===== src/rtl/pb_preload_arbiter.sv =====
// Shares one preload write port between several preload agents. Bursts are granted
// round-robin and locked until last, runaway bursts are capped, and EOC writes are snooped.
module pb_preload_arbiter #(
    parameter int                   NumReq    = 3,
    parameter int                   AddrWidth = 48,
    parameter int                   DataWidth = 64,
    parameter int                   MaxBurst  = 256,
    parameter logic [AddrWidth-1:0] EocAddr   = AddrWidth'(48'h0300_0008)
) (
    input  logic                          clk_i,
    input  logic                          rst_i,
    input  logic [NumReq-1:0]             req_valid_i,
    output logic [NumReq-1:0]             req_ready_o,
    input  logic [NumReq*AddrWidth-1:0]   req_addr_i,
    input  logic [NumReq*DataWidth-1:0]   req_data_i,
    input  logic [NumReq-1:0]             req_last_i,
    output logic                          mem_valid_o,
    input  logic                          mem_ready_i,
    output logic [AddrWidth-1:0]          mem_addr_o,
    output logic [DataWidth-1:0]          mem_data_o,
    output logic                          mem_last_o,
    output logic [$clog2(NumReq)-1:0]     mem_src_o,
    output logic                          busy_o,
    output logic                          err_o,
    output logic                          eoc_o,
    output logic [31:0]                   exit_code_o
);
    localparam int SrcW = $clog2(NumReq);
    localparam int CntW = $clog2(MaxBurst + 1);

    typedef enum logic {IDLE, BURST} state_e;

    state_e              state_q;
    logic [SrcW-1:0]     owner_q;
    logic [SrcW-1:0]     rr_ptr_q;
    logic [CntW-1:0]     beat_cnt_q;
    logic                err_q;
    logic                eoc_q;
    logic [31:0]         exit_code_q;

    logic [SrcW-1:0]     owner_d;
    logic                grant_found;
    logic                burst;
    logic                cap_beat;
    logic                hs;

    logic [AddrWidth-1:0] addr_arr [NumReq];
    logic [DataWidth-1:0] data_arr [NumReq];

    for (genvar gi = 0; gi < NumReq; gi++) begin : g_slice
        assign addr_arr[gi]    = req_addr_i[gi*AddrWidth +: AddrWidth];
        assign data_arr[gi]    = req_data_i[gi*DataWidth +: DataWidth];
        assign req_ready_o[gi] = burst && (owner_q == SrcW'(gi)) && mem_ready_i;
    end

    function automatic logic [SrcW-1:0] rr_index(input logic [SrcW-1:0] base, input int off);
        int s;
        s = int'(base) + off;
        if (s >= NumReq) s = s - NumReq;
        return SrcW'(s);
    endfunction

    // Scan downwards so the candidate closest to rr_ptr is assigned last and wins.
    always_comb begin
        grant_found = 1'b0;
        owner_d     = '0;
        for (int k = NumReq - 1; k >= 0; k--) begin
            if (req_valid_i[rr_index(rr_ptr_q, k)]) begin
                grant_found = 1'b1;
                owner_d     = rr_index(rr_ptr_q, k);
            end
        end
    end

    assign burst       = (state_q == BURST);
    assign cap_beat    = (beat_cnt_q == CntW'(MaxBurst - 1));
    assign mem_valid_o = burst && req_valid_i[owner_q];
    assign mem_addr_o  = burst ? addr_arr[owner_q] : '0;
    assign mem_data_o  = burst ? data_arr[owner_q] : '0;
    assign mem_last_o  = burst && (req_last_i[owner_q] || cap_beat);
    assign mem_src_o   = burst ? owner_q : '0;
    assign busy_o      = burst;
    assign err_o       = err_q;
    assign eoc_o       = eoc_q;
    assign exit_code_o = exit_code_q;
    assign hs          = mem_valid_o && mem_ready_i;

    always_ff @(posedge clk_i or posedge rst_i) begin
        if (rst_i) begin
            state_q     <= IDLE;
            owner_q     <= '0;
            rr_ptr_q    <= '0;
            beat_cnt_q  <= '0;
            err_q       <= 1'b0;
            eoc_q       <= 1'b0;
            exit_code_q <= '0;
        end else begin
            case (state_q)
                IDLE: begin
                    if (grant_found) begin
                        owner_q <= owner_d;
                        state_q <= BURST;
                    end
                end
                BURST: begin
                    if (hs) begin
                        beat_cnt_q <= beat_cnt_q + CntW'(1);
                        if (cap_beat && !req_last_i[owner_q]) err_q <= 1'b1;
                        if (mem_last_o) begin
                            state_q    <= IDLE;
                            rr_ptr_q   <= (owner_q == SrcW'(NumReq - 1)) ? '0 : owner_q + SrcW'(1);
                            beat_cnt_q <= '0;
                        end
                    end
                end
                default: state_q <= IDLE;
            endcase
            if (hs && (mem_addr_o == EocAddr) && mem_data_o[0]) begin
                eoc_q       <= 1'b1;
                exit_code_q <= {1'b0, mem_data_o[31:1]};
            end
        end
    end
endmodule

===== config.mk =====
export PLATFORM = asap7
export DESIGN_NAME = pb_preload_arbiter
export DESIGN_NICKNAME = d
export VERILOG_FILES = /design/src/rtl/pb_preload_arbiter.sv
export SDC_FILE = /design/constraint.sdc
export NUM_CORES = 1
export LEC_CHECK = 0
export BUFFER_PORTS_ARGS = -buffer_cell BUFx4_ASAP7_75t_R
export CORE_ASPECT_RATIO = 1.1
export CORE_MARGIN = 3
export CORE_UTILIZATION = 48
export CORNER = BC
export CTS_CLUSTER_SIZE = 30
export DETAILED_ROUTE_END_ITERATION = 7
export PLACE_DENSITY = 0.9
export SKIP_LAST_GASP = 1
export SLEW_MARGIN = 5
export SYNTH_ARGS = -nofsm -noshare
export SYNTH_HDL_FRONTEND = slang
export SYNTH_SLANG_ARGS = --single-unit

===== constraint.sdc =====
# times in ps, capacitances in fF
create_clock -name clk_i -period 820 [get_ports clk_i]
set_clock_uncertainty 20 [all_clocks]
set_input_delay 123 -clock clk_i [delete_from_list [all_inputs] [get_ports clk_i]]
set_output_delay 123 -clock clk_i [all_outputs]
set_load 1 [all_outputs]

; Word level (Yosys, flattened, before mapping)
; Cells that the tools add are included.
[classes]
bitwise_logic = 2
reduce_logical = 19
addsub = 7
magnitude_cmp = 8
eq_ne = 4
n_mux = 34
[op_table]
columns = op, count
row1 = 64-bit 2-to-1 mux, 3
row2 = 48-bit 2-to-1 mux, 3
row3 = 64-bit binary-select mux with 2-bit select, 1
row4 = 48-bit binary-select mux with 2-bit select, 1
row5 = 48-bit by 26-bit == test with 1-bit output (second input constant), 1
row6 = 2-bit 2-to-1 mux, 8
row7 = 1-bit logical AND, 12
row8 = 2-bit by 3-bit < comparator with 1-bit output (second input constant), 4
row9 = 1-bit 2-to-1 mux, 11
row10 = 1-bit binary-select mux with 2-bit select, 5
row11 = 9-bit by 1-bit adder with 9-bit output (second input constant), 1
row12 = 9-bit by 8-bit == test with 1-bit output (second input constant), 1
row13 = 9-bit 2-to-1 mux, 1
row14 = 3-bit by 2-bit greater-or-equal comparator with 1-bit output (second input constant), 2
row15 = 3-bit AND reduction, 2
row16 = 2-bit subtractor (second input constant), 3
row17 = 2-bit AND reduction, 2
row18 = 2-bit by 1-bit adder with 3-bit output (second input constant), 1
row19 = 2-bit by 2-bit adder with 3-bit output (second input constant), 1
row20 = 3-bit greater-or-equal comparator (second input constant), 1
row21 = 2-bit inverter with 3-bit output, 1
row22 = 2-bit by 1-bit adder with 2-bit output (second input constant), 1
row23 = 2-bit by 1-bit == test with 1-bit output (second input constant), 1
row24 = 2-bit == test (second input constant), 1
row25 = 6 further kinds, 6
[word_totals]
output_inout_bits = 154
regBits = 47
inputBits = 345

; Longest topological paths before layout
; Gate-level depths: netlist of run 1.
[depth]
ltp_word = 10
mapped_depth = 11

; Least setup slack after synthesis of run 1
; No wires, ideal clock.
[synth_timing]
path_type = register -> output
start = register owner_q[0]
end = output port mem_data_o[55]
t_arrival_ps = 210.1
stages_incl_launch_ff = 9
path_buffers = 4
path_slack_ps = 466.9
cell_sequence = DFFASRHQNx1 > INVx1 > AND2x2 > BUFx2 > BUFx2 > BUFx2 > BUFx2 > AO22x1 > AND2x2
[synth_via]
elab_chain_cells = 5
[synth_rtl]
columns = item, line
row1 = "start, declared", 34  ; logic [SrcW-1:0] owner_q;
row2 = "start signal, assigned", 101  ; owner_q <= owner_d;
row3 = 2-bit inverter with 3-bit output (implied by the code), 79  ; assign mem_data_o = burst ? data_arr[owner_q] : '0;
row4 = 64-bit binary-select mux with 2-bit select, 79
row5 = 64-bit 2-to-1 mux (implied by the code) (2 in series), 79
row6 = 64-bit 2-to-1 mux, 79
row7 = "end, declared", 20  ; output logic [DataWidth-1:0] mem_data_o,
; Every way passes these cells. The select of a mux whose other input is x is not followed.

; Worst setup path after layout of run 1
[layout_timing]
start = register owner_q[1]
end = output port mem_last_o
[layout_via]
elab_chain_cells = 4
[layout_rtl]
columns = item, line
row1 = 1-bit binary-select mux with 2-bit select, 80  ; assign mem_last_o = burst && (req_last_i[owner_q] || cap_beat);
row2 = 1-bit 2-to-1 mux (implied by the code), 80
row3 = 1-bit logical OR, 80
row4 = 1-bit logical AND, 80
row5 = "end, declared", 21  ; output logic mem_last_o,
; Every way passes these cells. The select of a mux whose other input is x is not followed.

==> results by group, run 1 <==
Outcome
  • Result of the run: complete, no violations

Floorplan
  • Die footprint: 397 um^2
  • Horizontal die dimension: 19.3 um
  • Num rows: between 50 and 60
  • Starting density of the core: 0.491
  • Chip Height: 20.6 um
  • IO Count: 499
  • Core area: ~190 um^2

Yosys
  • Yosys Warn Count: 1
  • Average instance area after synthesis: 0.113 um^2
  • Number of synthesized register bits: 47
  • Number of cells produced by synthesis: 826
  • Synth unique cells: 36
  • Proportion of synthesized chip area in sequential cells: 0.191
  • Post-Syn Area: 93.1 um^2

Setup path
  • Count of buffering cells on the critical path with inverters included: 4
  • Dominant delay contributor by cell family on the critical path: buffers and inverters
  • CP arrival: about 440 ps
  • Largest fanout of any net on the critical path: 135
  • Worst setup path class: register to primary output
  • Cell with the biggest individual delay on the critical path: INVx3_ASAP7_75t_R
  • Cell-by-cell trace of the critical path: BUFx6f, INVx3, BUFx16f, AO21x1, AOI22x1, AND2x2, NOR2x1, BUFx4
  • Required time reported for the critical path endpoint: 677 ps
  • Element type at the critical path end: primary output
  • Startpoint types: register
  • Worst stage delay on the critical path: ~69 ps

Placed design
  • Final Wtd Congestion: approximately 0.61
  • HPWL after detailed placement: between 4000 and 5000 um
  • Buffers on Ports: about 500
  • Total placed instance area: 142 um^2
  • Cell count after placement: about 1400

Drt
  • Residual antenna-violating net count after detailed routing: 0
  • First drt pass iteration count: 4
  • Final wirelength: about 4700 um
  • DRC violation total after the first TritonRoute iteration: 289
  • Per-cell routed wire length: around 3.4 um
  • Number of vias after detailed routing: ~11000
  • Routed vias/inst: roughly 7.6
  • Number of remaining DRC errors: 0

Power
  • Clock Power Share: 0.042
  • Proportion of power drawn by combinational gates: 0.889
  • Fraction of power spent switching nets: 0.411
  • Power Internal: 0.717 mW
  • Fraction of power consumed by sequential logic: 0.069
  • Cell leakage power: 91.8 nW
  • Switching power total: between 0.5 and 0.6 mW
  • Maximum ir drop on the vdd rail: roughly 2.8 mV
  • Power per standard cell area: 8520 mW/mm^2

Global route
  • M2 Track Usage GR: 0.232
  • Combined global-route utilization of all metal layers: 0.136
  • Busiest layer in global routing: M2
  • Number of global-route vias before repair: 9816
  • Grt total ovfl: 0
  • M3 track demand over resource in global routing: 0.203
  • Largest net degree at the start of global routing: 138
  • M4 layer usage reported by global route: 0.140
  • First-pass GRT wire length: 6470 um

Timing
  • Final setup violating endpoints: 0
  • Post-route clock period utilization: 0.710
  • Remaining max-slew budget at the tightest pin: 0.0375
  • Tightest hold margin: 18.2 ps
  • Worst-margin pin slew: 308 ps
  • RSZ-0062 raised after global routing: no
  • Total negative slack for setup checks: 0 ps
  • Achievable Freq: ~1700 MHz
  • Shortest clock period the worst path allows after layout: a little under 600 ps
  • Final Hold Vio Count: 0
  • Slew Viols, Final: 0

Cells and area
  • N_diodes: 0
  • Number of standard cells in the final layout excluding fillers: 1397
  • Final core utilization: 0.755
  • Post-layout nets: 1635
  • Layout cell share with drive strength beyond 1: 0.612
  • Growth of design area from synthesis to finish: 53.7%
  • Cell area after layout: between 100 and 150 um^2
  • FILL cells: 1078

CTS
  • H-Tree Level Count: 2
  • Buffers from clock root to sink, at most: 2
  • TritonCTS clock tree: built
  • Number of clock buffers inserted by TritonCTS: 5
  • Latest clock arrival within the worst-skew pair: 44 ps
  • Clock transition at the registers of the reported paths: 21 ps
  • Number of cells upsized or downsized after cts: 0
  • Total number of clock tree sinks: 47
  • Post-CTS setup-driven buffer insertion count: 0
  • Master cell of the clock root buffer: BUFx4_ASAP7_75t_R
  • Number of hold-repair buffers added at the cts stage: 0

Flow run
  • Max cap viols: 0

Hold path
  • Type of the most critical hold path: register to register
## power by group through the flow
stage | sequential [mW] | clock, mW | combinational, mW
after global placement | 0.0859 | 0 | 1.06
after detailed placement | 0.0863 | 0 | 1.07
after CTS | 0.0845 | 0.0519 | 1.07
after floorplan | 0.0817 | 0 | 0.702
after global routing | 0.0854 | 0.0542 | 1.12
final | 0.0843 | 0.0514 | 1.08
## logic make-up after synthesis
logic type,count (synthesis),share of synthesized area
XOR/XNOR,1,0.00172
flip-flops,47,0.191
AO/OA/AOI/OAI,312,0.379
other,2,0.000940
buffers and inverters,141,0.105
AND/OR/NAND/NOR,323,0.321
## path summary, 6_finish.rpt
path	start	endpoint	slack (ps)	cells after the start
max	owner_q[1]	mem_last_o	238	8
min	beat_cnt_q[8]	beat_cnt_q[8]	18	1
max reg2reg	owner_q[1]	exit_code_o[9]	275	8
min reg2reg	beat_cnt_q[8]	beat_cnt_q[8]	18	1
max in group asynchronous	rst_i	rr_ptr_q[1]	657	3
min in group asynchronous	rst_i	eoc_o	87	3
## registers in the layout, indices dropped and copies added (netlist names)
name	cells
busy_o	1
err_o	1
eoc_o	1
rr_ptr_q	2
owner_q	2
beat_cnt_q	9
exit_code_o	31
## synth_stat cells, drive strengths merged
| master | n | share of area |
|---|---|---|
| AND2 | 220 | 0.21 |
| AND3 | 12 | 0.011 |
| AND4 | 10 | 0.011 |
| AND5 | 1 | 0.0013 |
| AO21 | 122 | 0.11 |
| AO211 | 7 | 0.018 |
| AO22 | 95 | 0.13 |
| AO221 | 1 | 0.0016 |
| AO32 | 3 | 0.0038 |
| AOI21 | 3 | 0.0038 |
| AOI211 | 1 | 0.0019 |
| AOI22 | 23 | 0.036 |
| BUF | 92 | 0.082 |
| DFFASRHQN | 47 | 0.19 |
| INV | 49 | 0.023 |
| NAND2 | 15 | 0.014 |
| NAND3 | 1 | 0.0017 |
| NOR2 | 7 | 0.0066 |
| NOR3 | 3 | 0.0052 |
| OA21 | 38 | 0.042 |
| OA211 | 8 | 0.010 |
| OAI21 | 9 | 0.011 |
| OAI22 | 2 | 0.0031 |
| OR2 | 2 | 0.0019 |
| OR3 | 6 | 0.0056 |
| OR4 | 12 | 0.013 |
| OR5 | 34 | 0.043 |
| TIEHI | 1 | 0.00047 |
| TIELO | 1 | 0.00047 |
| XOR2 | 1 | 0.0017 |
## placed cells by master, fill, tap and decap left out, drive strengths merged, types with 10 or more instances in the layout
master / instances
AO22: 95
AO21: 122
OR5: 34
AND3: 12
AND2: 220
BUF: 509
INV: 51
NAND2: 15
OR4: 12
TIEHI: 47
DFFASRHQN: 47
AND4: 10
OA21: 38
AOI22: 23
## per-stage QoR
step / setup slack, ps / power (mW)
after floorplan: 467 / 0.783
after global placement: 313 / 1.15
after detailed placement: 308 / 1.15
after CTS: 277 / 1.21
after global routing: 223 / 1.26
final: 238 / 1.22
## layer usage
layer  wire length, um  share of wire
M2                1210           0.26
M3                1650           0.35
M4                1160           0.25
M5                 707           0.15
M6                   0              0
M7                   0              0
## cell type report
type,count,area [um^2],share of cell area
clock buffer,6,0.685,0.00479
clock inverter,2,0.190,0.00133
inverter,49,2.19,0.0153
multi-input combinational,636,65.4,0.457
sequential,47,17.8,0.125
tap,106,3.09,0.0216
tie,48,2.10,0.0147
timing repair buffer,503,51.6,0.361
## worst reg2reg max path: cells and delay by family (launching register included)
family          cells  stage delay, ps
compound gates      2              85
buf+inv             2             103
flops               1              44
simple gates        4             280
(Power assumes the default switching activity.)
==> inputs of run 2 (changes only) <==
--- a/config.mk
+++ b/config.mk
@@ -5,14 +5,15 @@
 export SDC_FILE = /design/constraint.sdc
 export NUM_CORES = 1
 export LEC_CHECK = 0
+export ABC_AREA = 1
 export BUFFER_PORTS_ARGS = -buffer_cell BUFx4_ASAP7_75t_R
 export CORE_ASPECT_RATIO = 1.1
 export CORE_MARGIN = 3
-export CORE_UTILIZATION = 48
+export CORE_UTILIZATION = 42
 export CORNER = BC
 export CTS_CLUSTER_SIZE = 30
 export DETAILED_ROUTE_END_ITERATION = 7
-export PLACE_DENSITY = 0.9
+export PLACE_DENSITY = 0.81
 export SKIP_LAST_GASP = 1
 export SLEW_MARGIN = 5
 export SYNTH_ARGS = -nofsm -noshare
==> constraint.sdc (replaced) <==
# times in ps, capacitances in fF
create_clock -name clk_i -period 470 [get_ports clk_i]
set_clock_uncertainty 20 [all_clocks]
set_input_delay 70.5 -clock clk_i [delete_from_list [all_inputs] [get_ports clk_i]]
set_output_delay 70.5 -clock clk_i [all_outputs]
set_load 1 [all_outputs]
==> run 2 against run 1 <==
Effect of this change:
- routed wire length grew 4.7%
- first-iteration DRC count is 24% lower
- global-route usage fell by 1.7 points
- total power increased by 85%
- count of clock-buffer cells in the layout did not move
- critical path depth did not move
- core utilization is 11 points lower
- via count grew 5.0%
- register-to-register slack worse by 230 ps
- hold slack better by 0.31 ps
- combinational power up 86%
- flip-flop and latch count unchanged
==> results by group, run 2 <==
Outcome
  • Result of the run: complete, no violations (unchanged)

Setup path
  • Worst setup path class: register to primary output (unchanged)
  • Largest fanout of any net on the critical path: 38 (was 135)
  • Element type at the critical path end: primary output (unchanged)
  • CP arrival: 344 ps (was 439 ps)
  • Required time reported for the critical path endpoint: 380 ps (was 677 ps)
  • Startpoint types: register (unchanged)

Yosys
  • Synth unique cells: 30 (was 36)
  • Share of synthesized registers carrying an async set or reset: 1.00 (unchanged)
  • Number of cells produced by synthesis: 999 (was 826)
  • Most frequently used cell type in the post-synthesis netlist: NAND2x1_ASAP7_75t_R (was AND2x2_ASAP7_75t_R)
  • Leading area contributor after synthesis: DFFASRHQNx1_ASAP7_75t_R (was AND2x2_ASAP7_75t_R)
  • Top cells by area in the synthesized netlist: DFFASRHQNx1_ASAP7_75t_R 17%, NAND2x1_ASAP7_75t_R 12%, NOR2x1_ASAP7_75t_R 9.1% (was AND2x2_ASAP7_75t_R 21%, DFFASRHQNx1_ASAP7_75t_R 19%, AO22x1_ASAP7_75t_R 13%)
  • Average instance area after synthesis: 0.105 um^2 (was 0.113 um^2)
  • Post-Syn Area: 105 um^2 (was 93.1 um^2)
  • Area share of the largest cell type after synthesis: 0.169 (was 0.207)
  • Proportion of synthesized chip area in sequential cells: 0.169 (was 0.191)
  • Most used flip-flop cell after synthesis: DFFASRHQNx1_ASAP7_75t_R (unchanged)
  • Commonest cells in the netlist: 145 x NAND2x1_ASAP7_75t_R, 143 x INVx1_ASAP7_75t_R, 109 x NOR2x1_ASAP7_75t_R, 78 x AOI21x1_ASAP7_75t_R, 76 x AND2x2_ASAP7_75t_R (was 220 x AND2x2_ASAP7_75t_R, 122 x AO21x1_ASAP7_75t_R, 95 x AO22x1_ASAP7_75t_R, 70 x BUFx2_ASAP7_75t_R, 48 x INVx1_ASAP7_75t_R)
  • Number of synthesized register bits: 47 (unchanged)
  • Yosys Warn Count: 1 (unchanged)

CTS
  • Latest clock arrival within the worst-skew pair: 44 ps (about the same)
  • Clock transition at the registers of the reported paths: 21 ps (about the same)
  • Number of cells upsized or downsized after cts: 0 (unchanged)
  • H-Tree Level Count: 2 (unchanged)
  • Master cell of the clock root buffer: BUFx4_ASAP7_75t_R (unchanged)
  • TritonCTS clock tree: built (unchanged)
  • Buffers from clock root to sink, at most: 2 (unchanged)
  • Number of hold-repair buffers added at the cts stage: 0 (unchanged)
  • Post-CTS setup-driven buffer insertion count: 0 (unchanged)
  • Total number of clock tree sinks: 47 (unchanged)
  • Number of clock buffers inserted by TritonCTS: 5 (unchanged)

Timing
  • Post-route clock period utilization: 0.924
  • Achievable Freq: 2300 MHz
  • Remaining max-slew budget at the tightest pin: 0.303 (was 0.0375)
  • Shortest clock period the worst path allows after layout: 434 ps
  • Slew Viols, Final: 0 (unchanged)
  • Worst-margin pin slew: 223 ps (was 308 ps)
  • Total negative slack for setup checks: 0 ps (unchanged)
  • Final setup violating endpoints: 0 (unchanged)
  • Final Hold Vio Count: 0 (unchanged)
  • RSZ-0062 raised after global routing: no (unchanged)

Floorplan
  • Die footprint: 477 um^2 (was 397 um^2)
  • Core area: 244 um^2 (was 189 um^2)
  • IO Count: 499 (unchanged)
  • Num rows: 60 (was 53)
  • Horizontal die dimension: 21.1 um (was 19.3 um)
  • Chip Height: 22.6 um (was 20.6 um)
  • Starting density of the core: 0.431 (was 0.491)

Global route
  • Combined global-route utilization of all metal layers: 0.119 (was 0.136)
  • Largest net degree at the start of global routing: 77 (was 138)
  • Number of global-route vias before repair: 10169 (was 9816)
  • Grt total ovfl: 0 (unchanged)
  • First-pass GRT wire length: 6850 um (was 6470 um)

Drt
  • Routed vias/inst: 6.87 (was 7.56)
  • Final wirelength: 4950 um (was 4730 um)
  • M2 Wirelength: 1370 um (was 1210 um)
  • DRC violation total after the first TritonRoute iteration: 220 (was 289)
  • First drt pass iteration count: 4 (unchanged)
  • Residual antenna-violating net count after detailed routing: 0 (unchanged)
  • Number of vias after detailed routing: 11086 (was 10559)
  • Per-cell routed wire length: 3.07 um (was 3.39 um)
  • Number of remaining DRC errors: 0 (unchanged)
  • Routed length on M4: 1140 um (was 1160 um)
  • M3 layer wire length in the routed design: 1870 um (was 1650 um)

Placed design
  • HPWL after detailed placement: 4310 um (was 4060 um)
  • Buffers on Ports: 497 (unchanged)
  • Total placed instance area: 157 um^2 (was 142 um^2)
  • Final Wtd Congestion: 0.589 (was 0.605)

Cells and area
  • Post-layout nets: 1837 (was 1635)
  • Most common library cell in the layout ignoring fill and taps: BUFx4_ASAP7_75t_R (unchanged)
  • Highest-count cells in the layout ignoring fill and taps: 502 x BUFx4_ASAP7_75t_R, 145 x NAND2x1_ASAP7_75t_R, 142 x INVx1_ASAP7_75t_R (was 502 x BUFx4_ASAP7_75t_R, 220 x AND2x2_ASAP7_75t_R, 122 x AO21x1_ASAP7_75t_R)
  • Layout cell share with drive strength beyond 1: 0.413 (was 0.612)
  • N_diodes: 0 (unchanged)
  • Cell area after layout: 158 um^2 (was 143 um^2)
  • Growth of design area from synthesis to finish: 50.1% (was 53.7%)
  • Max FFs per register: 31 (unchanged)

Power
  • Power per standard cell area: 14300 mW/mm^2 (was 8520 mW/mm^2)
  • Cell leakage power: 95.1 nW (was 91.8 nW)
  • Maximum ir drop on the vdd rail: 5.66 mV (was 2.78 mV)

Flow run
  • Max cap viols: 0 (unchanged)

Hold path
  • Type of the most critical hold path: register to register (unchanged)
run 2: cell count changes in the layout (fill, tap and decap cells not counted), sizes merged, moves of 34 or more:
cell,previous run,this run
AO21,122,75
INV,51,148
NOR2,7,111
AND2,220,76
AND3,12,55
OA21,38,2
OAI21,9,64
OR5,34,0
AOI21,3,78
NAND2,15,149
run 2: worst paths after layout:
path | start | endpoint | slack (ps) | depth (start not counted)
max | owner_q[0] | mem_data_o[4] | 36 | 8
min | err_o | err_o | 19 | 1
max reg2reg | owner_q[1] | exit_code_o[5] | 48 | 12
min reg2reg | err_o | err_o | 19 | 1
max in group asynchronous | rst_i | exit_code_o[5] | 360 | 3
min in group asynchronous | rst_i | exit_code_o[18] | 40 | 3
run 2: cell families (layout without fill, tap and decap cells):
logic type	Yosys count	after routing	synth area share
buffers and inverters	224	672	0.125
AND/OR/NAND/NOR	432	432	0.388
other	2	48	0.000831
AO/OA/AOI/OAI	294	294	0.317
flip-flops	47	47	0.169
run 2: per-layer routing:
| metal | GRT usage | part of all wire |
|---|---|---|
| M7 | 0 | 0 |
| M6 | 0 | 0 |
| M5 | 0.0717 | 0.11 |
| M4 | 0.123 | 0.23 |
| M3 | 0.197 | 0.38 |
| M2 | 0.207 | 0.28 |
run 2: where the power goes:
| part | leakage [nW] | switching, mW | total (mW) | internal, mW |
|---|---|---|---|---|
| Sequential | 4.85 | 0.0274 | 0.153 | 0.125 |
| Clock | 0.739 | 0.0525 | 0.0955 | 0.0429 |
| Combinational | 89.5 | 0.989 | 2.01 | 1.02 |
| Total | 95.1 | 1.07 | 2.26 | 1.19 |
run 2: worst max-delay path, stage by stage (launching register included):
cell	delay [ps]
DFFASRHQNx1_ASAP7_75t_R	77
NAND2x2_ASAP7_75t_R	30
INVx1_ASAP7_75t_R	30
BUFx6f_ASAP7_75t_R	26
BUFx3_ASAP7_75t_R	35
AO22x1_ASAP7_75t_R	25
AO21x1_ASAP7_75t_R	16
AND2x2_ASAP7_75t_R	17
BUFx4_ASAP7_75t_R	20
run 2: per-stage QoR:
stage | hold slack, ps | utilization | std cells | total power, mW | setup WS [ps]
6_report | 18.5 | 0.647 | 1613 | 2.26 | 35.9
5_1_grt | 19.1 | 0.647 | 1613 | 2.34 | 26.6
4_1_cts | 18.3 | 0.647 | 1613 | 2.25 | 44.0
3_5_place_dp | 17.8 | 0.644 | 1605 | 2.15 | 71.5
3_3_place_gp | 17.2 | 0.644 | 1605 | 2.14 | 79.4
2_1_floorplan | 15.8 | - | 1045 | 1.49 | 151
run 2: cell type report:
class	instances	area [um^2]
Fill cell	1409	86.0
Multi-Input combinational cell	726	74.3
Timing Repair Buffer	518	52.9
Sequential cell	47	17.8
Inverter	146	6.52
Tap cell	120	3.50
Tie cell	48	2.10
Clock buffer	6	0.744
Clock inverter	2	0.175
==> inputs of run 3 (changes only) <==
--- a/config.mk
+++ b/config.mk
@@ -9,11 +9,11 @@
 export BUFFER_PORTS_ARGS = -buffer_cell BUFx4_ASAP7_75t_R
 export CORE_ASPECT_RATIO = 1.1
 export CORE_MARGIN = 3
-export CORE_UTILIZATION = 42
+export CORE_UTILIZATION = 47
 export CORNER = BC
 export CTS_CLUSTER_SIZE = 30
 export DETAILED_ROUTE_END_ITERATION = 7
-export PLACE_DENSITY = 0.81
+export PLACE_DENSITY = 0.86
 export SKIP_LAST_GASP = 1
 export SLEW_MARGIN = 5
 export SYNTH_ARGS = -nofsm -noshare
==> constraint.sdc (replaced) <==
# times in ps, capacitances in fF
create_clock -name clk_i -period 460 [get_ports clk_i]
set_clock_uncertainty 20 [all_clocks]
set_input_delay 69 -clock clk_i [delete_from_list [all_inputs] [get_ports clk_i]]
set_output_delay 69 -clock clk_i [all_outputs]
set_load 1 [all_outputs]
==> run 3 against run 2 <==
Effect of this change:
- hold slack worse by 0.97 ps
- largest cell class unchanged
- flip-flop and latch count did not move
- largest power group unchanged
- sequential share of layout area about the same
- global-route usage increased by 0.93 points
- non-clock buffer count increased by 5
==> results by group, run 3 (same netlist as run 2, synthesis figures left out) <==
Outcome
  • Result of the run: complete, no violations (unchanged)

Cells and area
  • Growth of design area from synthesis to finish: 50.6% (was 50.1%)
  • Most common library cell in the layout ignoring fill and taps: BUFx4_ASAP7_75t_R (unchanged)
  • Layout cell share with drive strength beyond 1: 0.414 (was 0.413)
  • Sequential Area: 17.8 um^2 (unchanged)
  • FILL cells: 1249 (was 1409)
  • Post-layout nets: 1843 (was 1837)
  • Cell area after layout: 159 um^2 (was 158 um^2)
  • Highest-count cells in the layout ignoring fill and taps: 502 x BUFx4_ASAP7_75t_R, 145 x NAND2x1_ASAP7_75t_R, 142 x INVx1_ASAP7_75t_R (unchanged)
  • Max FFs per register: 31 (unchanged)
  • Area of the multi-input gates: 74.4 um^2 (was 74.3 um^2)
  • N_diodes: 0 (unchanged)

Floorplan
  • IO Count: 499 (unchanged)
  • Core area: 219 um^2 (was 244 um^2)
  • Chip Height: 21.7 um (was 22.6 um)
  • Starting density of the core: 0.482 (was 0.431)
  • Die footprint: 440 um^2 (was 477 um^2)
  • Num rows: 57 (was 60)
  • Horizontal die dimension: 20.3 um (was 21.1 um)

Placed design
  • HPWL after detailed placement: 4300 um (was 4310 um)
  • Total placed instance area: 157 um^2 (about the same)
  • Buffers on Ports: 497 (unchanged)
  • Final Wtd Congestion: 0.587 (was 0.589)

Drt
  • Number of vias after detailed routing: 11095 (was 11086)
  • Per-cell routed wire length: 3.05 um (was 3.07 um)
  • First drt pass iteration count: 4 (unchanged)
  • Final wirelength: 4920 um (was 4950 um)
  • Routed vias/inst: 6.88 (was 6.87)
  • Residual antenna-violating net count after detailed routing: 0 (unchanged)
  • Number of remaining DRC errors: 0 (unchanged)
  • DRC violation total after the first TritonRoute iteration: 228 (was 220)

Power
  • Overall power of the completed layout: 2.31 mW (was 2.26 mW)
  • Maximum ir drop on the vdd rail: 5.02 mV (was 5.66 mV)
  • Cell leakage power: 95.8 nW (was 95.1 nW)
  • Power per standard cell area: 14600 mW/mm^2 (was 14300 mW/mm^2)

CTS
  • Latest clock arrival within the worst-skew pair: 45 ps (was 44 ps)
  • Number of hold-repair buffers added at the cts stage: 0 (unchanged)
  • Number of clock buffers inserted by TritonCTS: 5 (unchanged)
  • Buffers from clock root to sink, at most: 2 (unchanged)
  • Number of cells upsized or downsized after cts: 0 (unchanged)
  • Master cell of the clock root buffer: BUFx4_ASAP7_75t_R (unchanged)
  • Total number of clock tree sinks: 47 (unchanged)
  • Post-CTS setup-driven buffer insertion count: 0 (unchanged)
  • TritonCTS clock tree: built (unchanged)
  • H-Tree Level Count: 2 (unchanged)
  • Clock transition at the registers of the reported paths: 22 ps (was 21 ps)

Setup path
  • Largest fanout of any net on the critical path: 90 (was 38)
  • Count of buffering cells on the critical path with inverters included: 2 (was 4)
  • Cell-by-cell trace of the critical path: BUFx6f, AND2x2, AOI21x1, OAI21x1, OAI21x1, NAND2x1, NOR2x1, NAND2x2, INVx3, AOI21x1, NOR2x1 (was NAND2x2, INVx1, BUFx6f, BUFx3, AO22x1, AO21x1, AND2x2, BUFx4)
  • Worst setup path class: register to register (was register to primary output)
  • Startpoint types: register (unchanged)
  • Cell with the biggest individual delay on the critical path: DFFASRHQNx1_ASAP7_75t_R (unchanged)
  • CP arrival: 442 ps (was 344 ps)
  • Dominant delay contributor by cell family on the critical path: simple AND/OR/NAND/NOR gates (was buffers and inverters)
  • Element type at the critical path end: register (was primary output)
  • Required time reported for the critical path endpoint: 472 ps (was 380 ps)
  • Worst stage delay on the critical path: 62 ps (was 77 ps)

Timing
  • Achievable Freq: roughly 2300 MHz
  • Shortest clock period the worst path allows after layout: between 400 and 500 ps
  • Slew Viols, Final: 0 (unchanged)
  • Total negative slack for setup checks: 0 ps (unchanged)
  • Final Hold Vio Count: 0 (unchanged)
  • Final setup violating endpoints: 0 (unchanged)
  • Remaining max-slew budget at the tightest pin: 0.223 (was 0.303)
  • Worst-margin pin slew: 249 ps (was 223 ps)
  • Post-route clock period utilization: 0.935
  • RSZ-0062 raised after global routing: no (unchanged)

Global route
  • Largest net degree at the start of global routing: 90 (was 77)
  • Combined global-route utilization of all metal layers: 0.129 (was 0.119)
  • Number of global-route vias before repair: 10399 (was 10169)
  • Grt total ovfl: 0 (unchanged)
  • First-pass GRT wire length: 6810 um (was 6850 um)

Flow run
  • Max cap viols: 0 (unchanged)

Hold path
  • Type of the most critical hold path: register to register (unchanged)
## run 3: path summary, 6_finish.rpt
path / cells after the start / slack (ps) / end / from
max in group asynchronous: 3 / 351 / exit_code_o[7] / rst_i
worst min register to register: 1 / 18 / err_o / err_o
worst max register to register: 11 / 30 / exit_code_o[19] / owner_q[0]
min in group asynchronous: 3 / 35 / exit_code_o[18] / rst_i
worst min-delay path: 1 / 18 / err_o / err_o
worst max-delay path: 11 / 30 / exit_code_o[19] / owner_q[0]
## run 3: layer usage
layer,wire (um),share of wire,track usage,vias up
M1,-,-,-,4191
M2,1320,0.27,0.219,5542
M3,1880,0.38,0.213,1029
M4,1150,0.23,0.131,329
M5,564,0.11,0.0838,4
M6,0,0,0,0
M7,0,0,0,-
## run 3: area by class of cell
type,count,share of cell area
clock buffer,7,0.00616
tie,48,0.0132
clock inverter,1,0.000644
inverter,146,0.0411
timing repair buffer,523,0.337
tap,114,0.0210
sequential,47,0.112
multi-input combinational,727,0.469
## run 3: power by group
| part | switching [mW] | total, mW | internal, mW |
|---|---|---|---|
| clock network | 0.0531 | 0.110 | 0.0573 |
| registers | 0.0258 | 0.154 | 0.128 |
| logic | 1.02 | 2.05 | 1.03 |
## run 3: worst register-to-register path: stages (launching register included)
cell	delay, ps
DFFASRHQNx1_ASAP7_75t_R	62
BUFx6f_ASAP7_75t_R	30
AND2x2_ASAP7_75t_R	127
AOI21x1_ASAP7_75t_R	11
OAI21x1_ASAP7_75t_R	13
OAI21x1_ASAP7_75t_R	14
NAND2x1_ASAP7_75t_R	9
NOR2x1_ASAP7_75t_R	13
NAND2x2_ASAP7_75t_R	23
INVx3_ASAP7_75t_R	54
AOI21x1_ASAP7_75t_R	29
NOR2x1_ASAP7_75t_R	11
## run 3: stage by stage
stage | util | hold slack [ps] | instances | setup slack (ps)
2_1_floorplan | - | 15.8 | 1045 | 143
3_3_place_gp | 0.718 | 17.1 | 1600 | 60.1
3_5_place_dp | 0.718 | 17.5 | 1600 | 56.2
4_1_cts | 0.723 | 17.6 | 1608 | 21.0
6_report | 0.726 | 17.6 | 1613 | 29.9
5_1_grt | 0.726 | 19.2 | 1613 | 21.9
